The PDK used here is ASAP7 with modified .lib files: the timing, capacitance and power values were changed, while the .lef, .gds and wire RC files are unchanged. All results below are for the modified .lib, and differ from what the original PDK gives.

==> src/rtl/seg_pkg.sv <==
// Shared types and segment patterns for the seven-segment scan controller.
// Segment bit order is {g,f,e,d,c,b,a}, active-high (polarity applied by the caller).
package seg_pkg;

  typedef enum logic [1:0] {
    IDLE,
    BLANK,
    SHOW
  } state_e;

  localparam logic [6:0] SEG_0    = 7'b0111111;
  localparam logic [6:0] SEG_1    = 7'b0000110;
  localparam logic [6:0] SEG_2    = 7'b1011011;
  localparam logic [6:0] SEG_3    = 7'b1001111;
  localparam logic [6:0] SEG_4    = 7'b1100110;
  localparam logic [6:0] SEG_5    = 7'b1101101;
  localparam logic [6:0] SEG_6    = 7'b1111101;
  localparam logic [6:0] SEG_7    = 7'b0000111;
  localparam logic [6:0] SEG_8    = 7'b1111111;
  localparam logic [6:0] SEG_9    = 7'b1101111;
  localparam logic [6:0] SEG_DASH = 7'b1000000;

  function automatic logic [6:0] bcd_to_seg(input logic [3:0] nib);
    logic [6:0] pat;
    case (nib)
      4'd0:    pat = SEG_0;
      4'd1:    pat = SEG_1;
      4'd2:    pat = SEG_2;
      4'd3:    pat = SEG_3;
      4'd4:    pat = SEG_4;
      4'd5:    pat = SEG_5;
      4'd6:    pat = SEG_6;
      4'd7:    pat = SEG_7;
      4'd8:    pat = SEG_8;
      4'd9:    pat = SEG_9;
      default: pat = SEG_DASH;
    endcase
    return pat;
  endfunction

endpackage

==> src/rtl/seg_scan_ctrl_decode.sv <==
// Combinational BCD nibble to active-high segment pattern; blank_i forces all segments off.
module seg_decode
  import seg_pkg::*;
(
  input  logic [3:0] nib_i,
  input  logic       blank_i,
  output logic [6:0] seg_o
);

  always_comb begin
    seg_o = blank_i ? '0 : bcd_to_seg(nib_i);
  end

endmodule

==> src/rtl/seg_scan_ctrl.sv <==
// Four-digit seven-segment scan controller with inter-digit blanking and per-frame latching.
// Optional build macro SEG_LEADING_ZERO_BLANK_EN darkens leading zero digits 3..1.
module seg_scan_ctrl
  import seg_pkg::*;
#(
  parameter int unsigned SCAN_DIV    = 25000,
  parameter int unsigned BLANK_CYC   = 250,
  parameter bit          SEG_ACT_LOW = 1'b1,
  parameter bit          DIG_ACT_LOW = 1'b1
) (
  input  logic        clk,
  input  logic        rst_n,
  input  logic        clk_en,
  input  logic        disp_en,
  input  logic [15:0] bcd_in,
  input  logic        bcd_valid,
  input  logic [3:0]  dp_in,
  output logic [6:0]  seg_out,
  output logic        dp_out,
  output logic [3:0]  dig_out,
  output logic        frame_done
);

  localparam int unsigned CW = (SCAN_DIV > 2) ? $clog2(SCAN_DIV) : 1;
  localparam logic [CW-1:0] BLANK_LAST = CW'(BLANK_CYC - 1);
  localparam logic [CW-1:0] SHOW_LAST  = CW'(SCAN_DIV - BLANK_CYC - 1);
  localparam logic [6:0] SEG_INV = {7{SEG_ACT_LOW}};
  localparam logic [3:0] DIG_INV = {4{DIG_ACT_LOW}};

  state_e         state_q, state_d;
  logic [1:0]     idx_q, idx_d;
  logic [CW-1:0]  cnt_q, cnt_d;
  logic [15:0]    pend_q, pend_d, shadow_q, shadow_d;
  logic [3:0]     pdp_q, pdp_d, sdp_q, sdp_d;
  logic [6:0]     seg_q, seg_d;
  logic           dp_q, dp_d;
  logic [3:0]     dig_q, dig_d;
  logic           fd_q, fd_d;

  logic           load;
  logic           show;
  logic           blank;
  logic [3:0]     nib;
  logic [6:0]     seg_raw;

  always_comb begin
    state_d  = state_q;
    idx_d    = idx_q;
    cnt_d    = cnt_q;
    fd_d     = 1'b0;
    load     = 1'b0;
    case (state_q)
      IDLE: begin
        if (disp_en) begin
          state_d = BLANK;
          idx_d   = '0;
          cnt_d   = '0;
          load    = 1'b1;
        end
      end
      BLANK: begin
        if (cnt_q == BLANK_LAST) begin
          state_d = SHOW;
          cnt_d   = '0;
        end else begin
          cnt_d = cnt_q + 1'b1;
        end
      end
      SHOW: begin
        if (cnt_q == SHOW_LAST) begin
          state_d = BLANK;
          cnt_d   = '0;
          idx_d   = idx_q + 2'd1;
          if (idx_q == 2'd3) begin
            fd_d = 1'b1;
            load = 1'b1;
          end
        end else begin
          cnt_d = cnt_q + 1'b1;
        end
      end
      default: state_d = IDLE;
    endcase
    // Display disable overrides every transition, including a pending frame boundary.
    if (!disp_en) begin
      state_d = IDLE;
      idx_d   = '0;
      cnt_d   = '0;
      fd_d    = 1'b0;
      load    = 1'b0;
    end
  end

  always_comb begin
    pend_d   = bcd_valid ? bcd_in : pend_q;
    pdp_d    = bcd_valid ? dp_in  : pdp_q;
    shadow_d = shadow_q;
    sdp_d    = sdp_q;
    if (load) begin
      shadow_d = bcd_valid ? bcd_in : pend_q;
      sdp_d    = bcd_valid ? dp_in  : pdp_q;
    end
  end

  always_comb begin
    nib = shadow_q[{idx_q, 2'b00} +: 4];
  end

`ifdef SEG_LEADING_ZERO_BLANK_EN
  logic [3:0] lz;
  always_comb begin
    lz[3] = (shadow_q[15:12] == 4'd0);
    lz[2] = lz[3] && (shadow_q[11:8] == 4'd0);
    lz[1] = lz[2] && (shadow_q[7:4] == 4'd0);
    lz[0] = 1'b0;
    blank = lz[idx_q];
  end
`else
  always_comb begin
    blank = 1'b0;
  end
`endif

  seg_decode u_decode (
    .nib_i   (nib),
    .blank_i (blank),
    .seg_o   (seg_raw)
  );

  // Pins reflect the current state one cycle later; disp_en low darkens them at once.
  always_comb begin
    show  = (state_q == SHOW) && disp_en;
    seg_d = (show ? seg_raw : 7'd0) ^ SEG_INV;
    dig_d = (show ? (4'd1 << idx_q) : 4'd0) ^ DIG_INV;
    dp_d  = (show && sdp_q[idx_q]) ^ SEG_ACT_LOW;
  end

  always_ff @(posedge clk or negedge rst_n) begin
    if (!rst_n) begin
      state_q  <= IDLE;
      idx_q    <= '0;
      cnt_q    <= '0;
      pend_q   <= '0;
      pdp_q    <= '0;
      shadow_q <= '0;
      sdp_q    <= '0;
      seg_q    <= SEG_INV;
      dp_q     <= SEG_ACT_LOW;
      dig_q    <= DIG_INV;
      fd_q     <= 1'b0;
    end else if (clk_en) begin
      state_q  <= state_d;
      idx_q    <= idx_d;
      cnt_q    <= cnt_d;
      pend_q   <= pend_d;
      pdp_q    <= pdp_d;
      shadow_q <= shadow_d;
      sdp_q    <= sdp_d;
      seg_q    <= seg_d;
      dp_q     <= dp_d;
      dig_q    <= dig_d;
      fd_q     <= fd_d;
    end
  end

  assign seg_out    = seg_q;
  assign dp_out     = dp_q;
  assign dig_out    = dig_q;
  assign frame_done = fd_q;

endmodule

==> config.mk <==
export PLATFORM = asap7
export DESIGN_NAME = seg_scan_ctrl
export DESIGN_NICKNAME = d
export VERILOG_FILES = /design/src/rtl/seg_pkg.sv /design/src/rtl/seg_scan_ctrl_decode.sv /design/src/rtl/seg_scan_ctrl.sv
export SDC_FILE = /design/constraint.sdc
export NUM_CORES = 1
export LEC_CHECK = 0
export BUFFER_PORTS_ARGS = -buffer_cell BUFx4_ASAP7_75t_R
export CORE_AREA = 1 1 12.3 12.5
export CORNER = TC
export CTS_CLUSTER_SIZE = 12
export DETAILED_ROUTE_END_ITERATION = 10
export DIE_AREA = 0 0 13.3 13.5
export GPL_TIMING_DRIVEN = 0
export HOLD_SLACK_MARGIN = 12.0
export PLACE_DENSITY = 0.73
export SLEW_MARGIN = 10
export SYNTH_ARGS = -nofsm -noshare
export SYNTH_HDL_FRONTEND = slang
export SYNTH_HIERARCHICAL = 1
export SYNTH_MINIMUM_KEEP_SIZE = 0
export SYNTH_SLANG_ARGS = --single-unit
export TC_NLDM_LIB_FILES = /design/modified/asap7sc7p5t_AO_RVT_TT_nldm_211120.lib /design/modified/asap7sc7p5t_INVBUF_RVT_TT_nldm_220122.lib /design/modified/asap7sc7p5t_OA_RVT_TT_nldm_211120.lib /design/modified/asap7sc7p5t_SIMPLE_RVT_TT_nldm_211120.lib /design/modified/asap7sc7p5t_SEQ_RVT_TT_nldm_220123.lib
==> constraint.sdc <==
# times in ps, capacitances in fF
create_clock -name clk -period 835 [get_ports clk]
set_clock_uncertainty 5 [all_clocks]
set_input_delay 41.75 -clock clk [delete_from_list [all_inputs] [get_ports clk]]
set_output_delay 41.75 -clock clk [all_outputs]
set_load 5 [all_outputs]
==> asap7_excerpts/config.mk <==
# Excerpt of asap7/config.mk
# The design's config.mk overrides what is set with ?=.
export DONT_USE_CELLS          = *x1p*_ASAP7* *xp*_ASAP7*
export DONT_USE_CELLS          += SDF* ICG*
export PLACE_DENSITY ?= 0.60
export MIN_ROUTING_LAYER       ?= M2
export MIN_CLK_ROUTING_LAYER   ?= M4
export MAX_ROUTING_LAYER       ?= M7
==> asap7_excerpts/tech.lef <==
# Excerpt of asap7/lef/asap7_tech_1x_201209.lef
LAYER M1
  TYPE ROUTING ;
  DIRECTION VERTICAL ;
  PITCH 0.036 ;
  WIDTH 0.018 ;
END M1
LAYER M2
  TYPE ROUTING ;
  DIRECTION HORIZONTAL ;
  WIDTH 0.018 ;
  PITCH 0.045 0.036 ;
END M2
LAYER M3
  TYPE ROUTING ;
  DIRECTION VERTICAL ;
  PITCH 0.036 ;
  WIDTH 0.018 ;
END M3
LAYER M4
  TYPE ROUTING ;
  DIRECTION HORIZONTAL ;
  PITCH 0.048 ;
  WIDTH 0.024 ;
END M4
LAYER M5
  TYPE ROUTING ;
  DIRECTION VERTICAL ;
  PITCH 0.048 ;
  WIDTH 0.024 ;
END M5
LAYER M6
  TYPE ROUTING ;
  DIRECTION HORIZONTAL ;
  PITCH 0.064 ;
  WIDTH 0.032 ;
END M6
LAYER M7
  TYPE ROUTING ;
  DIRECTION VERTICAL ;
  PITCH 0.064 ;
  WIDTH 0.032 ;
  TYPE ROUTING ;
  DIRECTION VERTICAL ;
END M7
# Excerpt of asap7/lef/asap7sc7p5t_28_R_1x_220121a.lef
SITE asap7sc7p5t
  CLASS CORE ;
  SIZE 0.054 BY 0.270 ;
END asap7sc7p5t
==> asap7_excerpts/setRC.tcl <==
# Excerpt of asap7/setRC.tcl
# Resistance in kohm and capacitance in fF, per um of wire. Final timing uses extracted values instead.
set_layer_rc -layer M2 -resistance 4.62311E-02 -capacitance 1.84542E-01
set_layer_rc -layer M3 -resistance 3.63251E-02 -capacitance 1.53955E-01
set_layer_rc -layer M4 -resistance 2.03083E-02 -capacitance 1.89434E-01
set_layer_rc -layer M5 -resistance 1.93005E-02 -capacitance 1.71593E-01
set_layer_rc -layer M6 -resistance 1.18619E-02 -capacitance 1.76146E-01
set_layer_rc -layer M7 -resistance 1.25311E-02 -capacitance 1.47030E-01
set_wire_rc -signal -resistance 3.23151E-02 -capacitance 1.73323E-01
set_wire_rc -clock -resistance 5.13971E-02 -capacitance 1.44549E-01
==> asap7_excerpts/modified/cells.lib <==
/* modified .lib (not the original values) */
/* An excerpt, not the whole library; the values are the modified ones that the flow read. Cells:
   for some kinds of gate, the type with the most total area after synthesis of run 1. Some cells of
   the worst setup path after synthesis of run 1 are included. Some of that path's arcs have their
   delay table, with only the index points near the path's slews and loads. Of an arc's conditions,
   only those that set its delay on the path are kept. Further tables are examples, with their first
   few index points only. Units and nominal conditions, the same in each file, are given once. Other
   cells, attributes and tables are omitted. */
/* /design/modified/asap7sc7p5t_AO_RVT_TT_nldm_211120.lib (modified) */
library (asap7sc7p5t_AO_RVT_TT_nldm_211120) {
  delay_model : table_lookup;
  capacitive_load_unit (1,ff);
  leakage_power_unit : "1pW";
  time_unit : "1ps";
  voltage_unit : "1V";
  nom_voltage : 0.7;
  lu_table_template (delay_template_7x7_x1) {
    variable_1 : input_net_transition;
    variable_2 : total_output_net_capacitance;
  }
  cell (AOI21x1_ASAP7_75t_R) {
    area : 0.11664;
    pin (Y) {
      direction : output;
      function : "(!A1 * !B) + (!A2 * !B)";
      max_capacitance : 23.04;
      timing () {
        related_pin : "B";
        timing_sense : negative_unate;
        timing_type : combinational;
        when : "(A1 * !A2)";
        cell_rise (delay_template_7x7_x1) {
          index_1 ("10, 20, 40");
          index_2 ("0.36, 0.72, 1.44");
          values ( \
            "11.3352, 12.9295, 16.1702", \
            "14.3848, 16.3687, 19.7154", \
            "18.5214, 21.087, 25.6215" \
          );
        }
      }
    }
    pin (A1) {
      direction : input;
      capacitance : 0.745388;
      rise_capacitance : 0.736216;
      fall_capacitance : 0.745388;
    }
    pin (A2) {
      direction : input;
      capacitance : 0.645404;
      rise_capacitance : 0.645404;
      fall_capacitance : 0.644852;
    }
    pin (B) {
      direction : input;
      capacitance : 0.760028;
      rise_capacitance : 0.760028;
      fall_capacitance : 0.758708;
    }
  }
  cell (AOI22x1_ASAP7_75t_R) {
    area : 0.1458;
    leakage_power () {
      value : 338.577;
    }
    pin (Y) {
      direction : output;
      function : "(!A1 * !B1) + (!A1 * !B2) + (!A2 * !B1) + (!A2 * !B2)";
      max_capacitance : 46.08;
    }
    pin (A1) {
      direction : input;
      capacitance : 0.717738;
      rise_capacitance : 0.717738;
      fall_capacitance : 0.705972;
    }
    pin (A2) {
      direction : input;
      capacitance : 0.807665;
      rise_capacitance : 0.807625;
      fall_capacitance : 0.807665;
    }
    pin (B1) {
      direction : input;
      capacitance : 0.654895;
      rise_capacitance : 0.654895;
      fall_capacitance : 0.654263;
    }
    pin (B2) {
      direction : input;
      capacitance : 0.751305;
      rise_capacitance : 0.741918;
      fall_capacitance : 0.751305;
    }
  }
}
/* /design/modified/asap7sc7p5t_INVBUF_RVT_TT_nldm_220122.lib (modified) */
library (asap7sc7p5t_INVBUF_RVT_TT_nldm_211120) {
  lu_table_template (delay_template_7x7_x1) {
    variable_1 : input_net_transition;
    variable_2 : total_output_net_capacitance;
  }
  power_lut_template (power_template_7x7_x1) {
    variable_1 : input_transition_time;
    variable_2 : total_output_net_capacitance;
  }
  cell (BUFx2_ASAP7_75t_R) {
    area : 0.0729;
    leakage_power () {
      value : 189.632;
    }
    pin (Y) {
      direction : output;
      function : "A";
      max_capacitance : 92.16;
      timing () {
        related_pin : "A";
        timing_sense : positive_unate;
        timing_type : combinational;
        cell_fall (delay_template_7x7_x1) {
          index_1 ("5, 10");
          index_2 ("2.88, 5.76, 11.52");
          values ( \
            "22.3784, 27.8517, 37.917", \
            "24.1537, 29.6276, 39.6935" \
          );
        }
      }
      internal_power () {
        related_pin : "A";
        rise_power (power_template_7x7_x1) {
          index_1 ("5, 10, 20");
          index_2 ("1.44, 2.88, 5.76");
          values ( \
            "0.15989, 0.167536, 0.17444", \
            "0.156536, 0.163547, 0.171367", \
            "0.149556, 0.154032, 0.159052" \
          );
        }
      }
    }
    pin (A) {
      direction : input;
      capacitance : 0.507565;
      rise_capacitance : 0.507565;
      fall_capacitance : 0.507518;
    }
  }
  cell (INVx1_ASAP7_75t_R) {
    area : 0.04374;
    leakage_power () {
      value : 54.7399;
    }
    pin (Y) {
      direction : output;
      function : "!A";
      max_capacitance : 46.08;
      timing () {
        related_pin : "A";
        timing_sense : negative_unate;
        timing_type : combinational;
        cell_rise (delay_template_7x7_x1) {
          index_1 ("5, 10, 20");
          index_2 ("0.72, 1.44, 2.88");
          values ( \
            "9.11744, 12.9905, 20.5597", \
            "11.4832, 15.333, 22.853", \
            "15.303, 20.1546, 27.9373" \
          );
        }
      }
    }
    pin (A) {
      direction : input;
      capacitance : 0.458747;
      rise_capacitance : 0.458747;
      fall_capacitance : 0.458539;
    }
  }
}
/* /design/modified/asap7sc7p5t_OA_RVT_TT_nldm_211120.lib (modified) */
library (asap7sc7p5t_OA_RVT_TT_nldm_211120) {
  lu_table_template (delay_template_7x7_x1) {
    variable_1 : input_net_transition;
    variable_2 : total_output_net_capacitance;
  }
  power_lut_template (power_template_7x7_x1) {
    variable_1 : input_transition_time;
    variable_2 : total_output_net_capacitance;
  }
  cell (OA211x2_ASAP7_75t_R) {
    area : 0.11664;
    leakage_power () {
      value : 263.02;
    }
    pin (Y) {
      direction : output;
      function : "(A1 * B * C) + (A2 * B * C)";
      max_capacitance : 92.16;
      internal_power () {
        related_pin : "C";
        when : "(!A1 * A2 * B)";
        rise_power (power_template_7x7_x1) {
          index_1 ("5, 10, 20");
          index_2 ("1.44, 2.88");
          values ( \
            "0.151434, 0.156409", \
            "0.149848, 0.154934", \
            "0.148719, 0.153415" \
          );
        }
      }
    }
    pin (A1) {
      direction : input;
      capacitance : 0.405116;
      rise_capacitance : 0.400992;
      fall_capacitance : 0.405116;
    }
    pin (A2) {
      direction : input;
      capacitance : 0.429034;
      rise_capacitance : 0.42882;
      fall_capacitance : 0.429034;
    }
    pin (B) {
      direction : input;
      capacitance : 0.326864;
      rise_capacitance : 0.326864;
      fall_capacitance : 0.321666;
    }
    pin (C) {
      direction : input;
      capacitance : 0.335697;
      rise_capacitance : 0.335697;
      fall_capacitance : 0.32856;
    }
  }
  cell (OA21x2_ASAP7_75t_R) {
    area : 0.10206;
    pin (Y) {
      direction : output;
      function : "(A1 * B) + (A2 * B)";
      max_capacitance : 92.16;
      timing () {
        related_pin : "B";
        timing_sense : positive_unate;
        timing_type : combinational;
        when : "(A1 * !A2)";
        cell_fall (delay_template_7x7_x1) {
          index_1 ("10, 20");
          index_2 ("1.44, 2.88");
          values ( \
            "24.6973, 28.6374", \
            "29.4459, 33.386" \
          );
        }
      }
    }
    pin (A1) {
      direction : input;
      capacitance : 0.460388;
      rise_capacitance : 0.45413;
      fall_capacitance : 0.460388;
    }
    pin (A2) {
      direction : input;
      capacitance : 0.48546;
      rise_capacitance : 0.484657;
      fall_capacitance : 0.48546;
    }
    pin (B) {
      direction : input;
      capacitance : 0.475303;
      rise_capacitance : 0.475303;
      fall_capacitance : 0.469042;
    }
  }
}
/* /design/modified/asap7sc7p5t_SIMPLE_RVT_TT_nldm_211120.lib (modified) */
library (asap7sc7p5t_SIMPLE_RVT_TT_nldm_211120) {
  lu_table_template (delay_template_7x7_x1) {
    variable_1 : input_net_transition;
    variable_2 : total_output_net_capacitance;
  }
  cell (AND3x1_ASAP7_75t_R) {
    area : 0.08748;
    leakage_power () {
      value : 128.973;
    }
    pin (Y) {
      direction : output;
      function : "(A * B * C)";
      max_capacitance : 46.08;
      timing () {
        related_pin : "A";
        timing_sense : positive_unate;
        timing_type : combinational;
        cell_fall (delay_template_7x7_x1) {
          index_1 ("5, 10");
          index_2 ("0.72, 1.44");
          values ( \
            "23.0647, 27.494", \
            "26.1106, 30.541" \
          );
        }
      }
    }
    pin (A) {
      direction : input;
      capacitance : 0.53078;
      rise_capacitance : 0.530192;
      fall_capacitance : 0.53078;
    }
    pin (B) {
      direction : input;
      capacitance : 0.497714;
      rise_capacitance : 0.497714;
      fall_capacitance : 0.486991;
    }
    pin (C) {
      direction : input;
      capacitance : 0.497061;
      rise_capacitance : 0.497061;
      fall_capacitance : 0.485349;
    }
  }
  cell (NAND2x1_ASAP7_75t_R) {
    area : 0.08748;
    leakage_power () {
      value : 163.312;
    }
    pin (Y) {
      direction : output;
      function : "(!A) + (!B)";
      max_capacitance : 46.08;
      timing () {
        related_pin : "B";
        timing_sense : negative_unate;
        timing_type : combinational;
        cell_fall (delay_template_7x7_x1) {
          index_1 ("20, 40, 80");
          index_2 ("0.72, 1.44");
          values ( \
            "13.8935, 17.828", \
            "17.549, 22.9829", \
            "21.7343, 29.0875" \
          );
        }
      }
    }
    pin (A) {
      direction : input;
      capacitance : 0.712932;
      rise_capacitance : 0.712932;
      fall_capacitance : 0.686859;
    }
    pin (B) {
      direction : input;
      capacitance : 0.713038;
      rise_capacitance : 0.711967;
      fall_capacitance : 0.713038;
    }
  }
  cell (NOR2x1_ASAP7_75t_R) {
    area : 0.08748;
    leakage_power () {
      value : 166.587;
    }
    pin (Y) {
      direction : output;
      function : "(!A * !B)";
      max_capacitance : 46.08;
      timing () {
        related_pin : "A";
        timing_sense : negative_unate;
        timing_type : combinational;
        cell_rise (delay_template_7x7_x1) {
          index_1 ("5, 10, 20");
          index_2 ("0.72, 1.44, 2.88");
          values ( \
            "11.3003, 14.7164, 21.4461", \
            "13.1311, 16.5741, 23.3388", \
            "16.0377, 19.869, 26.6699" \
          );
        }
      }
    }
    pin (A) {
      direction : input;
      capacitance : 0.871183;
      rise_capacitance : 0.838456;
      fall_capacitance : 0.871183;
    }
    pin (B) {
      direction : input;
      capacitance : 0.884947;
      rise_capacitance : 0.884947;
      fall_capacitance : 0.882798;
    }
  }
  cell (OR3x1_ASAP7_75t_R) {
    area : 0.08748;
    pin (Y) {
      direction : output;
      function : "(A) + (B) + (C)";
      max_capacitance : 46.08;
      timing () {
        related_pin : "C";
        timing_sense : positive_unate;
        timing_type : combinational;
        cell_fall (delay_template_7x7_x1) {
          index_1 ("10, 20, 40");
          index_2 ("0.72, 1.44");
          values ( \
            "38.6684, 43.4522", \
            "41.4461, 46.2232", \
            "46.351, 51.1752" \
          );
        }
      }
    }
    pin (A) {
      direction : input;
      capacitance : 0.425886;
      rise_capacitance : 0.425886;
      fall_capacitance : 0.424377;
    }
    pin (B) {
      direction : input;
      capacitance : 0.398205;
      rise_capacitance : 0.390055;
      fall_capacitance : 0.398205;
    }
    pin (C) {
      direction : input;
      capacitance : 0.398411;
      rise_capacitance : 0.389501;
      fall_capacitance : 0.398411;
    }
  }
  cell (OR4x1_ASAP7_75t_R) {
    area : 0.10206;
    leakage_power () {
      value : 158.112;
    }
    pin (Y) {
      direction : output;
      function : "(A) + (B) + (C) + (D)";
      max_capacitance : 46.08;
    }
    pin (A) {
      direction : input;
      capacitance : 0.429246;
      rise_capacitance : 0.429246;
      fall_capacitance : 0.426599;
    }
    pin (B) {
      direction : input;
      capacitance : 0.397336;
      rise_capacitance : 0.389573;
      fall_capacitance : 0.397336;
    }
    pin (C) {
      direction : input;
      capacitance : 0.394399;
      rise_capacitance : 0.386661;
      fall_capacitance : 0.394399;
    }
    pin (D) {
      direction : input;
      capacitance : 0.408407;
      rise_capacitance : 0.39945;
      fall_capacitance : 0.408407;
    }
  }
  cell (TIEHIx1_ASAP7_75t_R) {
    area : 0.04374;
    leakage_power () {
      value : 1.0522;
    }
    pin (H) {
      direction : output;
      function : "1";
    }
  }
  cell (XOR2x2_ASAP7_75t_R) {
    area : 0.16038;
    leakage_power () {
      value : 378.086;
    }
    pin (Y) {
      direction : output;
      function : "(A * !B) + (!A * B)";
      max_capacitance : 92.16;
      timing () {
        related_pin : "A";
        timing_sense : positive_unate;
        timing_type : combinational;
        when : "!B";
        cell_rise (delay_template_7x7_x1) {
          index_1 ("5, 10");
          index_2 ("1.44, 2.88, 5.76");
          values ( \
            "34.716, 40.6036, 50.6941", \
            "36.534, 42.4176, 52.508" \
          );
        }
      }
    }
    pin (A) {
      direction : input;
      capacitance : 0.709044;
      rise_capacitance : 0.646143;
      fall_capacitance : 0.709044;
    }
    pin (B) {
      direction : input;
      capacitance : 0.748464;
      rise_capacitance : 0.748464;
      fall_capacitance : 0.742539;
    }
  }
}
/* /design/modified/asap7sc7p5t_SEQ_RVT_TT_nldm_220123.lib (modified) */
library (asap7sc7p5t_SEQ_RVT_TT_nldm_220123) {
  lu_table_template (delay_template_7x7) {
    variable_1 : input_net_transition;
    variable_2 : total_output_net_capacitance;
  }
  power_lut_template (passive_power_template_7x1) {
    variable_1 : input_transition_time;
  }
  cell (DFFASRHQNx1_ASAP7_75t_R) {
    area : 0.37908;
    leakage_power () {
      value : 493.429;
    }
    pin (QN) {
      direction : output;
      function : "IQN";
      max_capacitance : 46.08;
      timing () {
        related_pin : "CLK";
        timing_sense : non_unate;
        timing_type : rising_edge;
        cell_rise (delay_template_7x7) {
          index_1 ("5, 10");
          index_2 ("1.44, 2.88");
          values ( \
            "75.1086, 86.4521", \
            "77.4001, 88.7514" \
          );
        }
      }
    }
    pin (CLK) {
      direction : input;
      capacitance : 0.328658;
      rise_capacitance : 0.328658;
      fall_capacitance : 0.327378;
      internal_power () {
        when : "(!D * !RESETN * !SETN * !QN)";
        rise_power (passive_power_template_7x1) {
          index_1 ("5, 10, 20");
          values ( \
            "0.18424, 0.182235, 0.178867" \
          );
        }
      }
    }
    pin (D) {
      direction : input;
      capacitance : 0.398792;
      rise_capacitance : 0.398792;
      fall_capacitance : 0.396716;
    }
    pin (RESETN) {
      direction : input;
      capacitance : 0.525251;
      rise_capacitance : 0.525251;
      fall_capacitance : 0.5235;
    }
    pin (SETN) {
      direction : input;
      capacitance : 0.766409;
      rise_capacitance : 0.76484;
      fall_capacitance : 0.766409;
    }
    ff (IQN,IQNN) {
      clear : "!SETN";
      clocked_on : "CLK";
      next_state : "!D";
      preset : "!RESETN";
    }
  }
}
# results with the modified .lib
* The excerpt's cells in the synthesized netlist of run 1
** Cells by type
- DFFASRHQNx1 :: count 72, area 27.294 um2
- BUFx2 :: count 55, area 4.010 um2
- OA211x2 :: count 29, area 3.383 um2
- NAND2x1 :: count 36, area 3.149 um2
- AOI22x1 :: count 20, area 2.916 um2
- NOR2x1 :: count 26, area 2.274 um2
- AND3x1 :: count 19, area 1.662 um2
- INVx1 :: count 38, area 1.662 um2
- OA21x2 :: count 16, area 1.633 um2
- AOI21x1 :: count 11, area 1.283 um2
- OR4x1 :: count 8, area 0.816 um2
- OR3x1 :: count 9, area 0.787 um2
- XOR2x2 :: count 3, area 0.481 um2
- TIEHIx1 :: count 1, area 0.044 um2
- types not in the excerpt (21) :: count 87, area 9.215 um2
- total :: count 430, area 60.609 um2

* Worst setup path after synthesis of run 1, arc by arc
No wires, ideal clock.
** Launch
- Path kind :: reg2reg
- Clock arrival at the launching flip-flop :: 0.0 ps
** Arc by arc
- DFFASRHQNx1 :: pins CLK to QN, edge in and out rise to rise, input slew 0.0 ps, output load 2.19 fF, arc delay 78.7 ps
- BUFx2 :: pins A to Y, edge in and out rise to rise, input slew 44.0 ps, output load 5.49 fF, arc delay 38.8 ps
- NAND2x1 :: pins B to Y, edge in and out rise to fall, input slew 29.5 ps, output load 0.32 fF, arc delay 13.1 ps
- OA211x2 :: pins B to Y, edge in and out fall to fall, input slew 14.6 ps, output load 0.38 fF, arc delay 46.7 ps
- AO21x1 :: pins B to Y, edge in and out fall to fall, input slew 15.8 ps, output load 0.51 fF, arc delay 24.9 ps
- BUFx2 :: pins A to Y, edge in and out fall to fall, input slew 9.5 ps, output load 3.68 fF, arc delay 25.5 ps
- OR3x1 :: pins C to Y, edge in and out fall to fall, input slew 17.6 ps, output load 0.95 fF, arc delay 42.3 ps
- OA21x2 :: pins B to Y, edge in and out fall to fall, input slew 18.0 ps, output load 0.43 fF, arc delay 25.7 ps
- OA211x2 :: pins A2 to Y, edge in and out fall to fall, input slew 10.5 ps, output load 1.14 fF, arc delay 42.5 ps
- BUFx6f :: pins A to Y, edge in and out fall to fall, input slew 19.2 ps, output load 0.53 fF, arc delay 19.9 ps
- AND3x1 :: pins A to Y, edge in and out fall to fall, input slew 5.6 ps, output load 0.76 fF, arc delay 23.7 ps
- AOI21x1 :: pins B to Y, edge in and out fall to rise, input slew 14.7 ps, output load 0.40 fF, arc delay 12.9 ps
** End of the path
- Arrival :: 394.9 ps
- Data required time :: 797.6 ps
- Path slack :: 402.7 ps

# results with the modified .lib
==> results.cfg, run 1 <==
[status]
status = finished, final reports clean

[worst_setup_path]
required_ps = 871
critPathSlowestCell = DFFASRHQNx1
r2r_end = cnt_q[13]
arrival_ps = 494
critPathMaxFanout = 7
endpoint = cnt_q[13]
r2r_start = cnt_q[2]
critPathMaxStageDelay_ps = 102
path_class = reg2reg
path_cells = OR4x1 > OR5x1 > OR5x1 > XNOR2x1 > AND2x4
ff2ff_path_depth = 5
rrSetupSlack_ps = 377
end_kind = flip-flop
cp-start-kind = flip-flop
cp-startpoint = cnt_q[2]
crit_top_cell = OR5x1

[synth]
ys_seq_area_frac = 0.450
synthesis.area_um2 = 60.6
synthCells = 430
ys_ff_latch = 72
postSynthAreaPerCell_um2 = 0.141
ys_types = 35
synth_top_area_share = 0.450
synth_area_leaders = DFFASRHQNx1 45%, BUFx2 6.6%, OA211x2 5.6%
yosys_warnings = 33
yosysTopAreaCell = DFFASRHQNx1

[power_and_ir_drop]
vdd_drop_max_v = 0.00212
p_leak_nw = 85.7
cellPowerDensity_nw_per_um2 = 3160
total_power_mw = 0.231

[cells_and_area]
final_area_um2 = 73.2
utilization = 0.575
syn2layout_area_growth_pct = 20.8
layoutNonFillerInstCount = 663
fill_cells = 689
final_common_cell = BUFx2
drive_gt1_frac = 0.352
n_antenna_cell = 0
fin_nets = 600
final_cell_mix = 78 x BUFx2, 72 x DFFASRHQNx1, 72 x TIEHIx1

[detailed_routing]
wl_per_cell_um = 1.60
vias = 4177
vias_per_cell = 6.30
dr_wl_m4_um = 89
m2Wirelength_um = 413
drt_iter0_drc = 105
wl_um = 1060
drc = 0
antenna_left = 0
m3WireLength_um = 536
dr.pass1.iters = 4

[sta]
min_period_ps = 458
finalCritPeriodShare = 0.549
slew_violations = 0
rsz0062_at_grt = no
setup_viol = 0
relSlewSlack = 0.343
whs_ps = 17.1
hold_viol = 0
tightestPinTransition_ps = 210
fmax_mhz = 2180
finalWorstSetupSlack_ps = 377
fin_setup_tns_ps = 0

[die]
start_util = 0.476
die_y_um = 13.5
die_area_um2 = 180
design.core.area_um2 = 127
io_pins = 38
rows = 42
die_w_um = 13.3

[clock_network]
cts.sinks = 72
cts_buffers = 9
path_clk_slew_ps = 20
htree_levels = 3
cts_resized = 0
cts_root_buf = BUFx4
clk_latency_ps = 63
clock_path_buffers = 2
cts_setup_buffers = 0
cts_tree = built

[flow_run]
max_cap_viol_count = 0

[global_routing]
grt_pass1_wl_um = 1760
grt_pass1_vias = 3864
overflow = 0
grt_max_degree = 61
track_usage = 0.0752

[placement]
globalplace.congestion = 0.558
io_buffers = 37
dpl_cell_area_um2 = 70.1
hpwlAfterDp_um = 774
dp_cells = 625
dp_worst_setup_slack_ps = 378

[hold_path]
hp-class = in2reg
worst max-delay path, delay by kind of cell, from the launching register on:
kind / cells / cell delay (ps)
and+or+nand+nor: 4 / 297
DFF: 1 / 102
xor gates and xnor gates: 1 / 31
synthesized netlist by cell type:
library cell,count
DFFASRHQNx1,72
BUFx2,55
INVx1,38
NAND2x1,36
AO21x1,31
OA211x2,29
NOR2x1,26
AOI22x1,20
AND3x1,19
OA21x2,16
AOI21x1,11
AND2x2,10
OR3x1,9
OAI21x1,8
OR4x1,8
AND4x1,6
OR2x2,6
AND5x1,5
OR5x1,3
XOR2x2,3
AO221x1,2
AO31x2,2
BUFx6f,2
OA22x2,2
AND2x4,1
AND3x2,1
AO32x1,1
INVx3,1
NAND3x1,1
NOR3x1,1
OAI22x1,1
TIEHIx1,1
TIELOx1,1
XNOR2x1,1
XNOR2x2,1
what timing repair did:
item	CTS	global route
hold endpoints to repair	60	19
hold buffers	4	19
endpoints found under the setup margin	0	0
worst min path at each step:
stage	from	endpoint	slack (ps)	cells past startpoint
3_5_place_dp	rst_n	pend_q[14]	61	1
4_1_cts	bcd_in[11]	pend_q[11]	13	3
2_1_floorplan	rst_n	dig_out[0]	1	0
3_3_place_gp	rst_n	pend_q[14]	59	1
6_report	bcd_in[14]	pend_q[14]	17	3
5_1_grt	bcd_in[14]	pend_q[14]	13	3
metal layers:
layer / global-route usage / part of all wire
M2: 0.171 / 0.39
M5: 0.0267 / 0.022
M4: 0.0225 / 0.084
M7: 0 / 0
M3: 0.149 / 0.51
M6: 0 / 0
registers in the layout (all words and copies together) (netlist names):
name        flops
dig_out         4
state_q         2
pdp_q           4
sdp_q           4
dp_out          1
pend_q         16
seg_out         7
shadow_q       16
frame_done      1
cnt_q          15
idx_q           2
kinds of logic after synthesis:
kind of cell	after synthesis	synth area share
AOI/OAI and AO/OA	123	0.234
xor gates and xnor gates	5	0.0135
buffers and inverters	96	0.0996
DFF	72	0.450
other	2	0.00144
and+or+nand+nor	132	0.201
cell type report:
class / count / area (um2) / area share
buffer: 57 / 4.30 / 0.0587
clock buffer: 11 / 1.15 / 0.0157
clock inverter: 4 / 0.321 / 0.00438
inverter: 39 / 1.74 / 0.0237
multi-input combinational: 260 / 27.2 / 0.371
sequential: 72 / 27.3 / 0.373
tap: 84 / 2.45 / 0.0335
tie: 76 / 3.32 / 0.0454
timing repair buffer: 60 / 5.45 / 0.0745
power by group:
part           internal (mW)  leakage [nW]  switching (mW)
Clock                 0.0233          2.26          0.0290
Sequential            0.0726          21.4          0.0114
Combinational         0.0470          62.0          0.0478
Total                  0.143          85.7          0.0882
No activity file was read; power rests on OpenSTA's default activity.
==> run 2, diff against run 1 <==
==> constraint.sdc (replaced) <==
# times in ps, capacitances in fF
create_clock -name clk -period 440 [get_ports clk]
set_clock_uncertainty 5 [all_clocks]
set_input_delay 22 -clock clk [delete_from_list [all_inputs] [get_ports clk]]
set_output_delay 22 -clock clk [all_outputs]
set_load 5 [all_outputs]
# results with the modified .lib
==> run 2 against run 1 <==
First-iteration DRC count rose by 19%. Via count rose by 4.9%. Final cell count rose by 5.6%. Setup slack got worse by 370 ps. Flip-flop and latch count did not move. Non-clock buffer count rose by 37. Routed wire length rose by 4.2%. Clock power rose by 91%. Core utilization rose by 2.3 points. Register-to-register slack got worse by 370 ps. Global-route usage rose by 0.28 points. Sequential power rose by 90%. Critical endpoint is now cnt_q[14].
==> results.cfg, run 2 (synthesis gave the netlist of run 1 again) <==
[clock_network]
htree_levels = 3
cts_tree = built
cts_root_buf = BUFx4
clk_latency_ps = 63
cts.sinks = 72
cts_buffers = 9
clock_path_buffers = 2
path_clk_slew_ps = 21

[sta]
whs_ps = 26.0
relSlewSlack = 0.336
finalWorstSetupSlack_ps = 5.15
rsz0062_at_grt = yes
setup_viol = 0
hold_viol = 0
finalCritPeriodShare = 0.988
tightestPinTransition_ps = 212
slew_violations = 0
fin_setup_tns_ps = 0
min_period_ps = 435
fmax_mhz = 2300

[cells_and_area]
final_cell_mix = 97 x BUFx2, 72 x DFFASRHQNx1, 72 x TIEHIx1
final_common_cell = BUFx2
top_regs = pend_q x16, shadow_q x16, cnt_q x15
syn2layout_area_growth_pct = 25.6
fin_nets = 637
n_antenna_cell = 0
drive_gt1_frac = 0.391

[detailed_routing]
wl_per_cell_um = 1.58
drt_iter0_drc = 125
vias_per_cell = 6.26
antenna_left = 0
wl_um = 1110
dr.pass1.iters = 3
drc = 0
vias = 4383

[worst_setup_path]
cp-start-kind = flip-flop
path_class = reg2reg
arrival_ps = 473
critPathSlowestCell = DFFASRHQNx1
worst-path-stages = 6
critPathBufInv = 1
required_ps = 478
ff2ff_path_depth = 6
cp-startpoint = cnt_q[0]
rrSetupSlack_ps = 5
path_cells = OR4x1 > OR5x1 > OR5x1 > BUFx3 > NOR3x1 > OA21x2
critPathMaxFanout = 5
r2r_start = cnt_q[0]
crit_top_cell = OR5x1
r2r_end = cnt_q[14]
end_kind = flip-flop
critPathMaxStageDelay_ps = 99
endpoint = cnt_q[14]
critPathTopFamily = simple AND/OR/NAND/NOR gates

[die]
io_pins = 38
die_area_um2 = 180
design.core.area_um2 = 127
rows = 42
die_w_um = 13.3
die_y_um = 13.5
start_util = 0.476

[global_routing]
grt_max_degree = 61
overflow = 0
grt_pass1_wl_um = 1830
track_usage = 0.0780
grt_pass1_vias = 4037

[placement]
dp_worst_setup_slack_ps = -17.5
globalplace.congestion = 0.558
hpwlAfterDp_um = 774
io_buffers = 37

[power_and_ir_drop]
p_leak_nw = 91.9
vdd_drop_max_v = 0.00401
total_power_mw = 0.446
cellPowerDensity_nw_per_um2 = 5850

[hold_path]
hp-class = in2reg

[status]
status = finished, final reports clean

[flow_run]
max_cap_viol_count = 0
-- run 2: cell types whose count changed in the layout (fill, tap and decap cells not counted) --
cell / delta
BUFx2: +19
BUFx3: +19
BUFx6f: -1
-- run 2: worst register-to-register path, delay by kind of cell, from the launching register on --
kind                   cells  stage delay, ps
AO/OA/AOI/OAI              1              31
buffers and inverters      1              30
flip-flops                 1              99
AND/OR/NAND/NOR            4             251
-- run 2: area by class of cell --
class                   count  area [um2]
fillers                   683        51.2
flip-flops and latches     72        27.3
multi-input cells         260        27.2
repair buffers            100        8.60
plain buffers              54        4.05
tie cells                  76        3.32
well taps                  84        2.45
inverters                  39        1.74
clock buffers              11        1.15
clock inverters             4       0.321
-- run 2: layer usage --
| layer | up-vias | global-route usage | wire length, um |
|---|---|---|---|
| M1 | 1747 | - | - |
| M2 | 2403 | 0.179 | 428 |
| M3 | 209 | 0.160 | 561 |
| M4 | 24 | 0.0196 | 88 |
| M5 | 0 | 0.0239 | 28 |
| M6 | 0 | 0 | 0 |
| M7 | - | 0 | 0 |
-- run 2: timing repair --
| item | 4_1_cts | 5_1_grt |
|---|---|---|
| pin swaps | 5 | 4 |
| hold buffers | 42 | 4 |
| cloned | 1 | 0 |
| hold endpoints to repair | 113 | 4 |
| setup buffers | 4 | 12 |
| gates resized for setup | 3 | 0 |
| setup endpoints to repair | 4 | 25 |
-- run 2: worst min path at each step --
stage	from	end	slack [ps]	cells after the start
detailed placement	rst_n	pend_q[14]	41	1
floorplan	rst_n	dig_out[0]	-18	0
finish	dp_in[0]	sdp_q[0]	26	5
global route	dp_in[0]	sdp_q[0]	22	5
global placement	rst_n	pend_q[14]	40	1
CTS	bcd_in[0]	pend_q[0]	12	4
-- run 2: metrics by stage --
stage / instances / area, um2 / utilization
after floorplan: 504 / 63.8 / -
after global placement: 625 / 70.1 / 0.550
after detailed placement: 625 / 70.1 / 0.550
after CTS: 684 / 74.8 / 0.587
after global routing: 700 / 76.1 / 0.598
final: 700 / 76.1 / 0.598
-- run 2: power by group --
group | total (mW) | internal, mW | switching [mW] | leakage, nW
registers | 0.160 | 0.138 | 0.0219 | 21.4
logic | 0.186 | 0.0929 | 0.0931 | 68.3
clock network | 0.0997 | 0.0443 | 0.0554 | 2.26
total | 0.446 | 0.275 | 0.171 | 91.9
==> run 3, diff against run 2 <==
--- a/config.mk
+++ b/config.mk
@@ -6,11 +6,12 @@
 export NUM_CORES = 1
 export LEC_CHECK = 0
 export BUFFER_PORTS_ARGS = -buffer_cell BUFx4_ASAP7_75t_R
-export CORE_AREA = 1 1 12.3 12.5
+export CAP_MARGIN = 20
+export CORE_AREA = 2.5 2.5 13.8 14
 export CORNER = TC
 export CTS_CLUSTER_SIZE = 12
 export DETAILED_ROUTE_END_ITERATION = 10
-export DIE_AREA = 0 0 13.3 13.5
+export DIE_AREA = 0 0 16.3 16.5
 export GPL_TIMING_DRIVEN = 0
 export HOLD_SLACK_MARGIN = 12.0
 export PLACE_DENSITY = 0.73
# results with the modified .lib
==> run 3 against run 2 <==
Worst hold slack lost 2.4 ps. Final cell count shrank 0.29%. Critical endpoint is now shadow_q[12]. Sequential power is essentially flat. Routed wire length grew 5.2%. Critical path type unchanged. Flip-flop and latch count is the same. Critical path depth is the same. Combinational power is essentially flat.
==> results.cfg, run 3 (synthesis gave the netlist of run 1 again) <==
[placement]
hpwlAfterDp_um = 839
globalplace.congestion = 0.539
io_buffers = 37

[die]
rows = 41
design.core.area_um2 = 124
start_util = 0.487
die_area_um2 = 269
io_pins = 38
die_y_um = 16.5
die_w_um = 16.3

[detailed_routing]
drt_iter0_drc = 106
wl_um = 1160
drc = 0
wl_per_cell_um = 1.67
vias = 4418
antenna_left = 0
vias_per_cell = 6.33
dr.pass1.iters = 4

[sta]
tightestPinTransition_ps = 222
fmax_mhz = 2310
fin_setup_tns_ps = 0
setup_viol = 0
relSlewSlack = 0.306
hold_viol = 0
slew_violations = 0
finalCritPeriodShare = 0.984
min_period_ps = 433
whs_ps = 23.7

[global_routing]
busiest_layer = M2
overflow = 0
grtUsagem3 = 0.102
grt_pass1_vias = 3950
use_m4 = 0.0220
grt_pass1_wl_um = 1900
grt_max_degree = 61
track_usage = 0.0534
use_m2 = 0.122

[clock_network]
cts_tree = built
cts_root_buf = BUFx4
cts_buffers = 9
clock_path_buffers = 2
clk_latency_ps = 64
htree_levels = 3
path_clk_slew_ps = 20
cts.sinks = 72

[power_and_ir_drop]
vdd_drop_max_v = 0.00350
cellPowerDensity_nw_per_um2 = 5870
p_switching_mw = 0.169
internal_power_mw = 0.278
clkPwrFrac = 0.225
seqPwrFrac = 0.358
p_leak_nw = 92.2
total_power_mw = 0.447
switching_share = 0.377
comb_power_share = 0.418

[worst_setup_path]
critPathSlowestCell = DFFASRHQNx1
crit_top_cell = AND5x1
path_class = reg2reg
path_cells = AND4x1 > AND5x1 > AND5x1 > OAI21x1 > BUFx2 > AOI22x1
critPathMaxStageDelay_ps = 94
critPathMaxFanout = 10
critPathBufInv = 1
required_ps = 473
r2r_start = cnt_q[9]
arrival_ps = 466
ff2ff_path_depth = 6
end_kind = flip-flop
cp-startpoint = cnt_q[9]
endpoint = shadow_q[12]
worst-path-stages = 6
r2r_end = shadow_q[12]
cp-start-kind = flip-flop
rrSetupSlack_ps = 7
critPathTopFamily = simple AND/OR/NAND/NOR gates

[flow_run]
max_cap_viol_count = 0

[cells_and_area]
top_regs = pend_q x16, shadow_q x16, cnt_q x15
fill_cells = 653
final_cell_mix = 96 x BUFx2, 72 x DFFASRHQNx1, 72 x TIEHIx1
syn2layout_area_growth_pct = 25.6
drive_gt1_frac = 0.393
fin_nets = 637
n_antenna_cell = 0
final_common_cell = BUFx2

[hold_path]
hp-class = in2async

[status]
status = finished, final reports clean
run 3: timing repair:
item	4_1_cts	5_1_grt
hold buffers	36	10
pin swaps	2	6
endpoints found under the hold margin	111	10
gates cloned	1	0
gates resized for setup	3	4
setup buffers	4	12
endpoints found under the setup margin	8	25
run 3: worst min path at each step:
stage,end,slack (ps)
floorplan,dig_out[0],-18
CTS,pend_q[15],12
global placement,cnt_q[12],40
global route,shadow_q[13],24
finish,seg_out[0],24
detailed placement,cnt_q[12],39
run 3: cell type report:
| class | count | area, um2 | area share |
|---|---|---|---|
| Sequential cell | 72 | 27.3 | 0.359 |
| Multi-Input combinational cell | 260 | 27.2 | 0.357 |
| Timing Repair Buffer | 100 | 8.60 | 0.113 |
| Buffer | 54 | 4.07 | 0.0534 |
| Tie cell | 76 | 3.32 | 0.0437 |
| Tap cell | 82 | 2.39 | 0.0314 |
| Inverter | 39 | 1.78 | 0.0234 |
| Clock buffer | 12 | 1.27 | 0.0167 |
| Clock inverter | 3 | 0.190 | 0.00249 |
run 3: worst min-delay path, cell delays in order:
cell	delay (ps)
BUFx2	14
BUFx2	16
BUFx2	16
BUFx4	23
BUFx2	34
run 3: layer usage:
metal,routed length [um],vias to the layer above
M5,27,0
M6,0,0
M1,-,1747
M7,0,-
M2,448,2416
M3,567,230
M4,120,25
run 3: power by group through the flow:
stage | registers [mW] | clock network (mW) | logic (mW)
after floorplan | 0.159 | 0 | 0.150
after global placement | 0.162 | 0 | 0.174
after detailed placement | 0.163 | 0 | 0.178
after CTS | 0.160 | 0.102 | 0.187
after global routing | 0.162 | 0.109 | 0.199
final | 0.160 | 0.100 | 0.186
run 3: stage by stage:
stage                     setup slack, ps  utilization  instance area [um2]  instances
after floorplan                      7.75            -                 63.8        504
final                                7.07        0.612                 76.1        698
after CTS                           0.448        0.600                 74.6        679
after detailed placement            -14.7        0.563                 70.0        623
after global placement              -11.2        0.563                 70.0        623
after global routing                -2.77        0.612                 76.1        698
